File: src/rtl/fifo_rd_packer.sv
// Read-side FIFO consumer: pops first-word-fall-through words and packs `pack` of them into
// one wide valid/ready beat. A flush emits a partially filled beat with per-lane keep flags.
module fifo_rd_packer #(
  parameter int unsigned datawidth = 8,
  parameter int unsigned pack      = 4
) (
  input  logic                        rclk,
  input  logic                        rrst,
  input  logic                        rempty,
  input  logic [datawidth-1:0]        rdata,
  output logic                        rinc,
  input  logic                        flush,
  output logic                        flush_done,
  output logic [datawidth*pack-1:0]   out_data,
  output logic [pack-1:0]             out_keep,
  output logic                        out_last,
  output logic                        out_valid,
  input  logic                        out_ready,
  output logic [15:0]                 pop_count
);

  localparam int unsigned CntW = $clog2(pack + 1);

  typedef logic [pack-1:0][datawidth-1:0] lanes_t;

  lanes_t            acc_q, acc_d;
  lanes_t            out_data_q, out_data_d;
  logic [pack-1:0]   out_keep_q, out_keep_d;
  logic              out_last_q, out_last_d;
  logic              out_valid_q, out_valid_d;
  logic [CntW-1:0]   cnt_q, cnt_d;
  logic              flush_pend_q, flush_pend_d;
  logic              flush_done_q, flush_done_d;
  logic [15:0]       pop_count_q, pop_count_d;

  logic              out_free;
  logic [CntW-1:0]   cnt_pop;
  logic [pack-1:0]   part_keep;

  // Pop strobe: only when a word is available, no flush is pending and a lane is free.
  always_comb begin
    out_free = ~out_valid_q | out_ready;
    rinc     = ~rrst & ~rempty & ~flush_pend_q & (cnt_q < CntW'(pack));
  end

  // Next-state: lane write, beat completion, flush drain and handshake bookkeeping.
  always_comb begin
    acc_d        = acc_q;
    out_data_d   = out_data_q;
    out_keep_d   = out_keep_q;
    out_last_d   = out_last_q;
    out_valid_d  = out_valid_q;
    flush_done_d = 1'b0;
    // A flush arriving while one is already pending has no extra effect.
    flush_pend_d = flush_pend_q | flush;
    pop_count_d  = pop_count_q + 16'(rinc);
    cnt_pop      = cnt_q + CntW'(rinc);
    cnt_d        = cnt_pop;

    for (int unsigned i = 0; i < pack; i++) begin
      if (rinc && (cnt_q == CntW'(i))) begin
        acc_d[i] = rdata;
      end
      part_keep[i] = (CntW'(i) < cnt_q);
    end

    if (out_valid_q && out_ready) begin
      out_valid_d = 1'b0;
    end

    if (flush_pend_q && out_free) begin
      // No pop can happen here (rinc is held off by flush_pend), so acc_q is complete.
      flush_pend_d = 1'b0;
      flush_done_d = 1'b1;
      if (cnt_q != '0) begin
        for (int unsigned i = 0; i < pack; i++) begin
          out_data_d[i] = part_keep[i] ? acc_q[i] : '0;
        end
        out_keep_d  = part_keep;
        out_last_d  = 1'b1;
        out_valid_d = 1'b1;
        cnt_d       = '0;
      end
    end else if ((cnt_pop == CntW'(pack)) && out_free) begin
      out_data_d  = acc_d;
      out_keep_d  = '1;
      out_last_d  = 1'b0;
      out_valid_d = 1'b1;
      cnt_d       = '0;
    end
  end

  // State register with synchronous active-high reset.
  always_ff @(posedge rclk) begin
    if (rrst) begin
      acc_q        <= '0;
      out_data_q   <= '0;
      out_keep_q   <= '0;
      out_last_q   <= 1'b0;
      out_valid_q  <= 1'b0;
      cnt_q        <= '0;
      flush_pend_q <= 1'b0;
      flush_done_q <= 1'b0;
      pop_count_q  <= '0;
    end else begin
      acc_q        <= acc_d;
      out_data_q   <= out_data_d;
      out_keep_q   <= out_keep_d;
      out_last_q   <= out_last_d;
      out_valid_q  <= out_valid_d;
      cnt_q        <= cnt_d;
      flush_pend_q <= flush_pend_d;
      flush_done_q <= flush_done_d;
      pop_count_q  <= pop_count_d;
    end
  end

  assign out_data   = out_data_q;
  assign out_keep   = out_keep_q;
  assign out_last   = out_last_q;
  assign out_valid  = out_valid_q;
  assign flush_done = flush_done_q;
  assign pop_count  = pop_count_q;

endmodule

File: config.mk
export PLATFORM = ihp-sg13g2
export DESIGN_NAME = fifo_rd_packer
export DESIGN_NICKNAME = d
export VERILOG_FILES = /design/src/rtl/fifo_rd_packer.sv
export SDC_FILE = /design/constraint.sdc
export NUM_CORES = 1
export LEC_CHECK = 0
export ABC_CLOCK_PERIOD_IN_PS = 2950
export BUFFER_PORTS_ARGS = -buffer_cell sg13g2_buf_4
export CORE_MARGIN = 20
export CORE_UTILIZATION = 25
export CTS_CLUSTER_DIAMETER = 200
export DETAILED_ROUTE_END_ITERATION = 10
export GPL_TIMING_DRIVEN = 0
export PLACE_DENSITY = 0.52
export SYNTH_ARGS = -nofsm -noshare
export SYNTH_HDL_FRONTEND = slang
export SYNTH_SLANG_ARGS = --single-unit
File: constraint.sdc
create_clock -name rclk -period 2.95 [get_ports rclk]
set_input_delay 0.59 -clock rclk [delete_from_list [all_inputs] [get_ports rclk]]
set_output_delay 0.59 -clock rclk [all_outputs]
set_load 0.02 [all_outputs]
# Yosys cells after proc, flatten, opt, wreduce, memory -nomap -nowiden
# Cells that the tools add are included.
# classes
bitwise_logic,9
div_mod_pow,0
muxes,25
n_eq_ne,5
shift,0
n_reduce_logical,12
magnitude_cmp,5
add_sub_neg,2
mul,0
# op_table
cell,n
2-to-1 mux 32 bit,3
2-to-1 mux 8 bit,8
adder 16 x 1 -> 16 bit,1
2-to-1 mux 4 bit,3
2-to-1 mux 3 bit,3
2-to-1 mux 1 bit,8
logical AND 1 bit,7
"== test 3 x 2 -> 1 bit, second input constant",2
"< comparator 1 x 3 -> 1 bit, first input constant",2
"< comparator 2 x 3 -> 1 bit, first input constant",2
inverter 1 bit,4
adder 3 x 1 -> 3 bit,1
AND 1 bit,3
"== test 3 x 1 -> 1 bit, second input constant",1
"== test 3 bit, second input constant",1
zero test 3 bit,1
"< comparator 3 bit, second input constant",1
nonzero test 3 bit,1
"!= test 2 x 1 -> 1 bit, second input constant",1
OR 1 bit,2
AND reduction 2 bit,1
nonzero test 2 bit,1
OR reduction 2 bit,1
# totals
out_inout_bits,56
ff_bits,91
latchBits,0
mem_bits_ro,0
n_memories,0
mem_bits_rw,0

# Logic depth before layout (Yosys ltp)
# Gate-level depths: netlist (run 1).
# depth
ltp_word,9
depth_mapped,9
mapped_depth_nobuf,5

# Least setup slack after synthesis (run 1)
# Ideal clock, no wire load.
# synth_path
path_type,in2out
startpoint,input rrst
endpoint,output rinc
t_required_ns,2.360
arrival_time_ns,1.089
slack_ns,1.271
cell_stages,5
path_cell_list,buf_2 or4_1 buf_4 inv_4 buf_4
# synth_between
elab_chain_len,4
# synth_lines
item,line,rtl
"start, declared",8,"input logic rrst,"
inverter 1 bit,43,rinc = ~rrst & ~rempty & ~flush_pend_q & (cnt_q < CntW'(pack));
AND 1 bit (3 in series),43,
"end, declared",11,"output logic rinc,"
# Every way passes these cells.

# Worst setup path in the final report (run 1)
# layout_path
startpoint,register cnt_q[2]
endpoint,output rinc
# layout_between
elab_chain_len,2
# layout_lines
item,line,rtl
"start, declared",31,"logic [CntW-1:0] cnt_q, cnt_d;"
"start signal, assigned",111,cnt_q <= cnt_d;
< comparator 3 bit,43,
AND 1 bit,43,
# Every way passes these cells.

==> results of run 1 <==
==> final timing paths <==
kind | endpoint
worst max-delay path | rinc
worst min-delay path | acc_q[10]
worst max register to register | out_data[25]
worst min register to register | acc_q[10]
==> cells by family (layout without fill, tap and decap cells) <==
kind of cell / after synthesis / count (layout) / synth area share
AND/OR/NAND/NOR: 203 / 203 / 0.218
XOR/XNOR: 8 / 8 / 0.0138
multiplexers: 26 / 26 / 0.0562
other: 1 / 91 / 0.000865
buffers and inverters: 70 / 188 / 0.0767
AO/OA/AOI/OAI: 83 / 83 / 0.103
flip-flops: 91 / 91 / 0.531
==> cells in the mapped netlist (6+ instances only) <==
| master | n | area [um2] |
|---|---|---|
| mux2_1 | 26 | 472 |
| o21ai_1 | 9 | 81.6 |
| nand2b_1 | 8 | 72.6 |
| nor2_1 | 31 | 225 |
| xnor2_1 | 6 | 87.1 |
| inv_1 | 26 | 142 |
| nor2b_1 | 29 | 263 |
| nor4_1 | 18 | 196 |
| nand3b_1 | 7 | 88.9 |
| a22oi_1 | 9 | 97.6 |
| a221oi_1 | 17 | 247 |
| buf_2 | 7 | 63.5 |
| buf_4 | 11 | 160 |
| nand4_1 | 6 | 65.3 |
| nand3_1 | 7 | 63.5 |
| dfrbpq_1 | 91 | 4460 |
| buf_1 | 21 | 152 |
| nand2_1 | 70 | 508 |
| a21oi_1 | 47 | 426 |
==> stage by stage <==
stage / worst slack, ns / hold WS (ns) / cell area (um2) / util
2_1_floorplan: 1.27 / 0.278 / 9050 / -
3_3_place_gp: 1.08 / 0.287 / 10000 / 0.308
3_5_place_dp: 0.800 / 0.292 / 10200 / 0.315
4_1_cts: 0.842 / 0.300 / 11000 / 0.339
5_1_grt: 0.770 / 0.312 / 11000 / 0.339
6_report: 0.855 / 0.299 / 11000 / 0.339
==> report_power, final <==
| part | switching, mW | internal, mW |
|---|---|---|
| logic | 0.0817 | 0.0436 |
| clock network | 0.385 | 0.817 |
| registers | 0.00556 | 1.69 |
| total | 0.473 | 2.55 |
==> state kept, by name (all words and copies together), names as in the netlist <==
register and count:
out_valid 1, out_last 1, out_keep 4, flush_done 1, pop_count 16, out_data 32
cnt_q 3, acc_q 32, flush_pend_q 1
==> routing by layer <==
| metal | wire, um | vias up |
|---|---|---|
| Metal5 | 0 | - |
| Metal4 | 301 | 0 |
| Metal3 | 8150 | 51 |
| Metal2 | 9940 | 1703 |
| Metal1 | - | 2041 |
==> worst reg2reg max path, stage delays in order, from the launching register on <==
cell      delay [ns]
dfrbpq_1        0.20
buf_16          0.09
buf_1           0.15
or4_1           0.24
buf_4           0.09
buf_1           0.18
inv_4           0.06
buf_4           0.11
buf_1           0.18
a22oi_1         0.12
buf_2           0.14
a22oi_1         0.12
a221oi_1        0.11
==> area by class of cell <==
| class | count | area, um2 | share of cell area |
|---|---|---|---|
| plain buffers | 43 | 492 | 0.0447 |
| clock inverters | 5 | 27.2 | 0.00247 |
| multi-input cells | 320 | 3280 | 0.298 |
| inverters | 27 | 152 | 0.0138 |
| clock buffers | 17 | 749 | 0.0681 |
| flip-flops and latches | 91 | 4460 | 0.405 |
| tie cells | 91 | 660 | 0.0600 |
| repair buffers | 96 | 1180 | 0.107 |
==> flow_summary.json, run 1 <==
{
  "finalPower_mw": 3.02,
  "fin_crit_ns": 2.10,
  "tritoncts": "built",
  "hpwlAfterDp_mm": 14.7,
  "whs_path_depth": 2,
  "grt.busiest_layer": "Metal2",
  "n_tap_cell": 0,
  "slew_violations": 0,
  "top_level_ports": 69,
  "worst_hold_path_type": "register to register",
  "insertion_delay_to_the_later_sink_of_the_worst_skew_pair_ns": 0.31,
  "arrival_ns": 1.51,
  "diodes_inserted": 0,
  "seq_area_frac_synth": 0.531,
  "fraction_of_final_layout_cells_sized_beyond_drive_strength_1": 0.170,
  "power_per_cell_area_mw_per_mm2": 275,
  "final_cell_mix": "dfrbpq_1 (91), tiehi (91), buf_4 (78), nand2_1 (70), buf_1 (50)",
  "cts_made_buffers": 17,
  "grt_pass1_vias": 4017,
  "all_layer_gr_usage": 0.0506,
  "post_synth_instance_area_mm2": 0.00839,
  "cts_max_level": 4,
  "count_of_buffering_cells_on_the_critical_path_with_inverters_included": 7,
  "maxCapViolCount": 0,
  "tightestPinTransition_ns": 0.433,
  "post_cts.repair.setup_buffers": 0,
  "power.static_leakage_nw": 1390,
  "critPathMostFrequentCell": "buf_4",
  "synth_warnings": 1,
  "clkTransAtPathRegs_ns": 0.03,
  "placeableCoreArea_mm2": 0.0325,
  "synthesis.instances": 482,
  "wire_length_of_the_first_global_routing_pass_mm": 28.4,
  "timing.critical_path.fanout_max": 8,
  "number_of_placement_rows": 47,
  "worst_case_clock_buffer_depth": 2,
  "cts_root_buffer": "buf_8",
  "synthToLayoutAreaGrowth_pct": 31.1,
  "post_synth_num_cell_types": 34,
  "fp.dieArea_mm2": 0.0498,
  "globalRoute.totalOverflow": 0,
  "setup.worst_path.class": "register to primary output",
  "gp_congestion": 0.502,
  "avgViaCountPerCell": 5.50,
  "final_setup_skew_ns": 0.0178,
  "rr_worst_depth": 12,
  "critical_path_depth": 8,
  "drc": 0,
  "post_drt_wl_per_cell_um": 26.7,
  "nFillCells": 2158,
  "clock_sink_count": 91,
  "failed_checks": "fanout limit",
  "metal2_usage": 0.128,
  "floorplan.die.width_um": 223,
  "post_cts_resized": 0,
  "drv_fanout": 1,
  "cpPeakStageDelay_ns": 0.24,
  "gr-usage-metal4": 0,
  "postRouteWirelength_mm": 18.4,
  "drt_iter0_drc": 147,
  "vdd_ir_drop_max_mv": 5.19,
  "reg2reg_slack_ns": 1.03,
  "via_count": 3795,
  "largest_net_degree_at_the_start_of_global_routing": 17,
  "worst_setup_path_startpoint": "cnt_q[2]",
  "worst_slew_slack_as_a_fraction_of_its_limit": 0.827,
  "start_util": 0.258,
  "period_utilization_post_route": 0.710,
  "grt_util_metal3": 0.0792,
  "crit_chain": "buf_16 > buf_1 > or4_1 > buf_4 > buf_1 > inv_4 > buf_4 > buf_4",
  "post_placement_cell_count": 668,
  "crit_path_start_kind": "register",
  "fp.dieH_um": 223,
  "synthFlopType": "dfrbpq_1",
  "critPathCaptureType": "primary output",
  "cp.required_ns": 2.36,
  "route.antenna.remaining_nets": 0,
  "avgSynthCellArea_um2": 17.4,
  "io_buffers": 67,
  "unrepaired_setup_endpoints_after_global_routing": "no",
  "design.final.nets": 700,
  "firstDrtPassIters": 4,
  "antenna_found_initial": 0,
  "postSynthRegisterBits": 91,
  "timing.rr.start": "cnt_q[2]",
  "path_delay_family": "buffers and inverters",
  "worst_hold_startpoint": "acc_q[10]",
  "run_status": "finished, violations left",
  "cts_hold_repair.buffers": 0,
  "worst_path_max_delay_cell": "or4_1",
  "fmax_mhz": 477,
  "report.final.hold_viol_count": 0,
  "finalSetupViolations": 0,
  "final.setup.tns_ns": 0,
  "stdcell_count": 690
}
No activity file was read; power rests on OpenSTA's default activity.
==> inputs of run 2 (changes only) <==
--- a/config.mk
+++ b/config.mk
@@ -5,14 +5,15 @@
 export SDC_FILE = /design/constraint.sdc
 export NUM_CORES = 1
 export LEC_CHECK = 0
-export ABC_CLOCK_PERIOD_IN_PS = 2950
+export ABC_AREA = 1
+export ABC_CLOCK_PERIOD_IN_PS = 1750
 export BUFFER_PORTS_ARGS = -buffer_cell sg13g2_buf_4
 export CORE_MARGIN = 20
 export CORE_UTILIZATION = 25
 export CTS_CLUSTER_DIAMETER = 200
 export DETAILED_ROUTE_END_ITERATION = 10
 export GPL_TIMING_DRIVEN = 0
-export PLACE_DENSITY = 0.52
+export PLACE_DENSITY = 0.54
 export SYNTH_ARGS = -nofsm -noshare
 export SYNTH_HDL_FRONTEND = slang
 export SYNTH_SLANG_ARGS = --single-unit
==> constraint.sdc (replaced) <==
create_clock -name rclk -period 1.75 [get_ports rclk]
set_input_delay 0.35 -clock rclk [delete_from_list [all_inputs] [get_ports rclk]]
set_output_delay 0.35 -clock rclk [all_outputs]
set_load 0.02 [all_outputs]
==> flow_summary.json, run 2 <==
{
  "run_status": "finished, violations left",
  "failed_checks": "fanout limit",
  "cp.required_ns": 1.93,
  "clock_sink_count": 91,
  "start_util": 0.255,
  "hold-worst-slack_ns": 0.177,
  "globalRoute.totalOverflow": 0,
  "post-synth-top-count-cell": "nor2_1",
  "dpl_cell_area_mm2": 0.00928,
  "postSynthRegisterBits": 91,
  "floorplan.die.width_um": 213,
  "finalPower_mw": 5.19,
  "unrepaired_setup_endpoints_after_global_routing": "yes",
  "yosys-mux-area-fraction": 0,
  "placeableCoreArea_mm2": 0.0293,
  "largest_net_degree_at_the_start_of_global_routing": 17,
  "vdd_ir_drop_max_mv": 4.60,
  "crit_path_start_kind": "input pin",
  "synthFlopType": "dfrbpq_1",
  "final_setup_skew_ns": 0.00274,
  "worst_hold_path_type": "input pin to register",
  "synth_compound_gate_area_share": 0.169,
  "power_per_cell_area_mw_per_mm2": 507,
  "n_tap_cell": 0,
  "timing.critical_path.fanout_max": 8,
  "synthesis.instances": 463,
  "synth_top_cells_by_area": "dfrbpq_1 (60%), nor2_1 (9.6%), a21oi_1 (8.8%)",
  "critPathCaptureType": "register",
  "seq_area_frac_synth": 0.597,
  "arrival_ns": 1.83,
  "avgSynthCellArea_um2": 16.1,
  "gp_congestion": 0.524,
  "power.static_leakage_nw": 1240,
  "fin_crit_ns": 1.65,
  "most_frequent_standard_cell_in_the_layout_excluding_fill_and_tap_cells": "nor2_1",
  "design.final.nets": 692,
  "fp.dieH_um": 213,
  "antenna_found_initial": 0,
  "grt_pass1_vias": 3810,
  "firstDrtPassIters": 4,
  "cts_made_buffers": 17,
  "synth_warnings": 1,
  "diodes_inserted": 0,
  "drt_iter0_drc": 167,
  "synth_simple_gate_area_frac": 0.176,
  "insertion_delay_to_the_later_sink_of_the_worst_skew_pair_ns": 0.30,
  "metal4RoutedLength_um": 205,
  "fraction_of_final_layout_cells_sized_beyond_drive_strength_1": 0.157,
  "area_leader_netlist": "dfrbpq_1",
  "report.final.hold_viol_count": 0,
  "all_layer_gr_usage": 0.0516,
  "synth_comb_area_leader": "simple AND/OR/NAND/NOR gates",
  "hpwlAfterDp_mm": 13.5,
  "synth-xor-area-share": 0.00194,
  "cts_max_level": 4,
  "avgViaCountPerCell": 5.21,
  "number_of_placement_rows": 45,
  "fmax_mhz": 606,
  "post_synth_num_cell_types": 21,
  "postRouteWirelength_mm": 17.1,
  "post-synth-top-area-fraction": 0.597,
  "fp.dieArea_mm2": 0.0453,
  "synth_common_cells": "nor2_1 (99), dfrbpq_1 (91), a21oi_1 (72)",
  "tritoncts": "built",
  "setup.worst_path.class": "input pin to register",
  "postLayoutSetupSlackWorst_ns": 0.0986,
  "metal2_wire_length_mm": 8.82,
  "period_utilization_post_route": 0.944,
  "post_drt_wl_per_cell_um": 25.1,
  "final_cell_area_mm2": 0.0102,
  "clkTransAtPathRegs_ns": 0.03,
  "routed-wl-metal3_mm": 8.06,
  "worst_slew_slack_as_a_fraction_of_its_limit": 0.851,
  "drc": 0,
  "synthToLayoutAreaGrowth_pct": 37.2,
  "wire_length_of_the_first_global_routing_pass_mm": 26.0,
  "via_count": 3554,
  "final.setup.tns_ns": 0,
  "io_buffers": 67,
  "worst_case_clock_buffer_depth": 2,
  "pre_cts_slack_ns": -0.562,
  "finalSetupViolations": 0,
  "maxCapViolCount": 0,
  "drv_fanout": 1,
  "cts_root_buffer": "buf_8",
  "tightestPinTransition_ns": 0.373,
  "route.antenna.remaining_nets": 0,
  "post_synth_instance_area_mm2": 0.00746,
  "top_level_ports": 69,
  "final_cell_mix": "nor2_1 (96), tiehi (91), dfrbpq_1 (89), a21oi_1 (72), buf_4 (68)",
  "slew_violations": 0
}
-- run 2: cell types whose count changed after synthesis, moves of 25 or more --
cell,previous run,this run
nor2_1,31,99
nand2_1,70,36
nor2b_1,29,2
a21oi_1,47,72
mux2_1,26,0
o21ai_1,9,56
-- run 2: layout make-up --
cell class	instances	area (um2)
Tie cell	91	660
Clock buffer	17	749
Fill cell	1929	19100
Clock inverter	5	27.2
Buffer	23	183
Inverter	41	223
Sequential cell	91	4460
Timing Repair Buffer	108	1320
Multi-Input combinational cell	306	2610
-- run 2: kinds of logic (layout without fill, tap and decap cells) --
family / count (synthesis) / count (layout)
and+or+nand+nor: 168 / 168
AOI/OAI and AO/OA: 137 / 137
DFF: 91 / 91
buffers and inverters: 65 / 194
other: 1 / 91
xor gates and xnor gates: 1 / 1
-- run 2: timing repair --
action | 4_1_cts | 5_1_grt
pin swaps | 5 | 10
setup buffers | 6 | 9
hold buffers | 0 | 0
endpoints found under the setup margin | 36 | 37
gates resized for setup | 7 | 13
-- run 2: path summary, 6_finish.rpt --
path | start | end | slack [ns] | cells past startpoint
min | rrst | pop_count[0] | 0.18 | 2
min reg2reg | out_keep[2] | out_keep[2] | 0.30 | 2
max reg2reg | cnt_q[2] | pop_count[15] | 0.1 | 11
max | rrst | pop_count[15] | 0.1 | 13
-- run 2: through the flow --
| stage | std cells | util |
|---|---|---|
| 6_report | 682 | 0.349 |
| 5_1_grt | 682 | 0.349 |
| 4_1_cts | 673 | 0.345 |
| 3_5_place_dp | 646 | 0.317 |
| 3_3_place_gp | 620 | 0.310 |
| 2_1_floorplan | 553 | - |
-- run 2: where the power goes --
part           internal, mW  switching [mW]  total (mW)
registers              2.89          0.0217        2.91
clock network          1.38           0.639        2.02
logic                0.0962           0.169       0.266
-- run 2: worst max-delay path, cell delays in order --
cell and delay, ns:
buf_8 0.06, buf_8 0.08, nor2_2 0.08, nand3_1 0.12, nor3_2 0.17, nand4_1 0.19
nor3_2 0.13, nand4_1 0.18, nor3_2 0.15, buf_1 0.12, nand4_1 0.11, nand2_1 0.07
nor2b_1 0.04
-- run 2: layer usage --
| layer | part of all wire | global-route usage | vias to the layer above |
|---|---|---|---|
| Metal4 | 0.012 | 0 | 0 |
| Metal3 | 0.47 | 0.0859 | 24 |
| Metal5 | 0 | 0 | - |
| Metal2 | 0.52 | 0.125 | 1579 |
| Metal1 | - | - | 1951 |
==> inputs of run 3 (changes only) <==
--- a/config.mk
+++ b/config.mk
@@ -9,11 +9,11 @@
 export ABC_CLOCK_PERIOD_IN_PS = 1750
 export BUFFER_PORTS_ARGS = -buffer_cell sg13g2_buf_4
 export CORE_MARGIN = 20
-export CORE_UTILIZATION = 25
+export CORE_UTILIZATION = 51
 export CTS_CLUSTER_DIAMETER = 200
 export DETAILED_ROUTE_END_ITERATION = 10
 export GPL_TIMING_DRIVEN = 0
-export PLACE_DENSITY = 0.54
+export PLACE_DENSITY = 0.78
 export SYNTH_ARGS = -nofsm -noshare
 export SYNTH_HDL_FRONTEND = slang
 export SYNTH_SLANG_ARGS = --single-unit
==> flow_summary.json, run 3 (same netlist as run 2, synthesis figures left out) <==
{
  "largest_net_degree_at_the_start_of_global_routing": 17,
  "failed_checks": "fanout limit",
  "path_delay_family": "simple AND/OR/NAND/NOR gates",
  "hpwlAfterDp_mm": 12.1,
  "reg2reg_slack_ns": 0.13,
  "stdcell_count": 677,
  "grt_pass1_vias": 3740,
  "n_tap_cell": 0,
  "cts_max_level": 4,
  "clkTransAtPathRegs_ns": 0.04,
  "synthToLayoutAreaGrowth_pct": 31.4,
  "arrival_ns": 1.83,
  "seq_power_share": 0.663,
  "final_cell_area_mm2": 0.00981,
  "firstDrtPassIters": 4,
  "timing.rr.start": "cnt_q[2]",
  "dpl_cell_area_mm2": 0.00928,
  "wire_length_of_the_first_global_routing_pass_mm": 24.4,
  "critPathMostFrequentCell": "nor3_2",
  "multi_input_area_mm2": 0.00261,
  "count_of_buffering_cells_on_the_critical_path_with_inverters_included": 0,
  "worst_hold_startpoint": "flush",
  "fraction_of_final_layout_cells_sized_beyond_drive_strength_1": 0.152,
  "layout.area.seq_mm2": 0.00446,
  "fp.dieArea_mm2": 0.0259,
  "clock_sink_count": 91,
  "critical_path_depth": 10,
  "worst_slew_slack_as_a_fraction_of_its_limit": 0.863,
  "tritoncts": "built",
  "switching_share": 0.161,
  "tightestPinTransition_ns": 0.344,
  "setup.worst_path.class": "register to register",
  "avgViaCountPerCell": 5.39,
  "worst_hold_path_type": "input pin to register",
  "number_of_placement_rows": 31,
  "postRouteWirelength_mm": 15.4,
  "cts_hold_repair.buffers": 0,
  "crit_chain": "nor2_2 > nand3_1 > nor3_2 > nand4_1 > nor3_2 > nand4_1 > nor3_2 > nand3_1 > nand2b_1 > nor2b_1",
  "nFillCells": 664,
  "power.net_switching_mw": 0.706,
  "hold-worst-slack_ns": 0.201,
  "worst_path_max_delay_cell": "dfrbpq_1",
  "report.final.hold_viol_count": 0,
  "drt_iter0_drc": 151,
  "post_drt_wl_per_cell_um": 22.8,
  "gp_congestion": 0.494,
  "route.antenna.remaining_nets": 0,
  "comb_power_share": 0.059,
  "most_frequent_standard_cell_in_the_layout_excluding_fill_and_tap_cells": "nor2_1",
  "period_utilization_post_route": 0.927,
  "io_buffers": 67,
  "design.final.nets": 687,
  "crit_path_start_kind": "register",
  "floorplan.die.width_um": 161,
  "power.static_leakage_nw": 330,
  "final_setup_skew_ns": 0.00510,
  "post_route_core_utilization": 0.695,
  "via_count": 3647,
  "rr_worst_depth": 10,
  "run_status": "finished, violations left",
  "fin_crit_ns": 1.62,
  "fp.dieH_um": 161,
  "placeableCoreArea_mm2": 0.0141,
  "fmax_mhz": 616,
  "power.share.clock": 0.278,
  "final.setup.tns_ns": 0,
  "maxCapViolCount": 0,
  "finalSetupViolations": 0,
  "intPower_mw": 3.68,
  "drv_fanout": 1,
  "timing.hold.worst_endpoint": "flush_pend_q",
  "all_layer_gr_usage": 0.0821,
  "cpPeakStageDelay_ns": 0.21,
  "drc": 0,
  "slew_violations": 0,
  "top_level_ports": 69,
  "post_placement_cell_count": 646,
  "cts_made_buffers": 17,
  "cts_root_buffer": "buf_4",
  "diodes_inserted": 0,
  "final_cell_mix": "nor2_1 (97), dfrbpq_1 (91), tiehi (91), a21oi_1 (72), buf_4 (69)",
  "insertion_delay_to_the_later_sink_of_the_worst_skew_pair_ns": 0.34,
  "timing.critical_path.fanout_max": 5,
  "power_per_cell_area_mw_per_mm2": 447,
  "antenna_found_initial": 0,
  "start_util": 0.529,
  "critPathCaptureType": "register",
  "vdd_ir_drop_max_mv": 5.59,
  "r2r-end": "pop_count[15]",
  "whs_path_depth": 3,
  "worst_case_clock_buffer_depth": 2,
  "globalRoute.totalOverflow": 0,
  "cp.required_ns": 1.96
}
[run 3: changes by cell type in the layout (fill, tap and decap cells not counted), moves of 2 or more]
cell and delta:
buf_16 -16, buf_8 +13, buf_1 -4, dfrbpq_1 +2
dfrbpq_2 -2
[run 3: power groups by stage]
stage	clock [mW]	combinational (mW)	sequential, mW
floorplan	0	0.118	2.95
global placement	0	0.233	2.94
detailed placement	0	0.251	2.94
CTS	1.24	0.254	2.91
global route	1.30	0.287	2.91
finish	1.22	0.259	2.91
[run 3: per-stage QoR]
stage	worst slack, ns	power (mW)
finish	0.127	4.38
global route	-0.0340	4.50
CTS	0.0111	4.40
detailed placement	-0.505	3.19
global placement	-0.248	3.17
floorplan	0.0354	3.07
[run 3: area by class of cell]
cell class / instances / area share
clock buffers: 17 / 0.0400
repair buffers: 103 / 0.128
flip-flops and latches: 91 / 0.454
clock inverters: 5 / 0.00277
multi-input cells: 306 / 0.266
inverters: 41 / 0.0228
plain buffers: 23 / 0.0187
tie cells: 91 / 0.0673
[run 3: worst max-delay path by stage]
| stage | endpoint | slack [ns] | start |
|---|---|---|---|
| CTS | out_data[5] | 0.01 | cnt_q[2] |
| global route | pop_count[15] | -0.03 | cnt_q[2] |
| global placement | out_data[20] | -0.25 | out_ready |
| detailed placement | out_data[26] | -0.51 | rrst |
| finish | pop_count[15] | 0.13 | cnt_q[2] |
| floorplan | pop_count[15] | 0.04 | rrst |
[run 3: what timing repair did]
action                                  in CTS  in global routing
pin swaps                                    6                  8
endpoints found under the setup margin      29                 38
setup buffers                                6                  4
resized for setup                            6                  9
[run 3: worst reg2reg max path: cells and delay by family, from the launching register on]
family,cells,stage delay (ns)
and+or+nand+nor,10,1.30
DFF,1,0.21
[run 3: per-layer routing]
metal | GRT usage | wire length [um]
Metal5 | 0 | 34
Metal4 | 0.00263 | 567
Metal3 | 0.123 | 6400
Metal2 | 0.213 | 8410
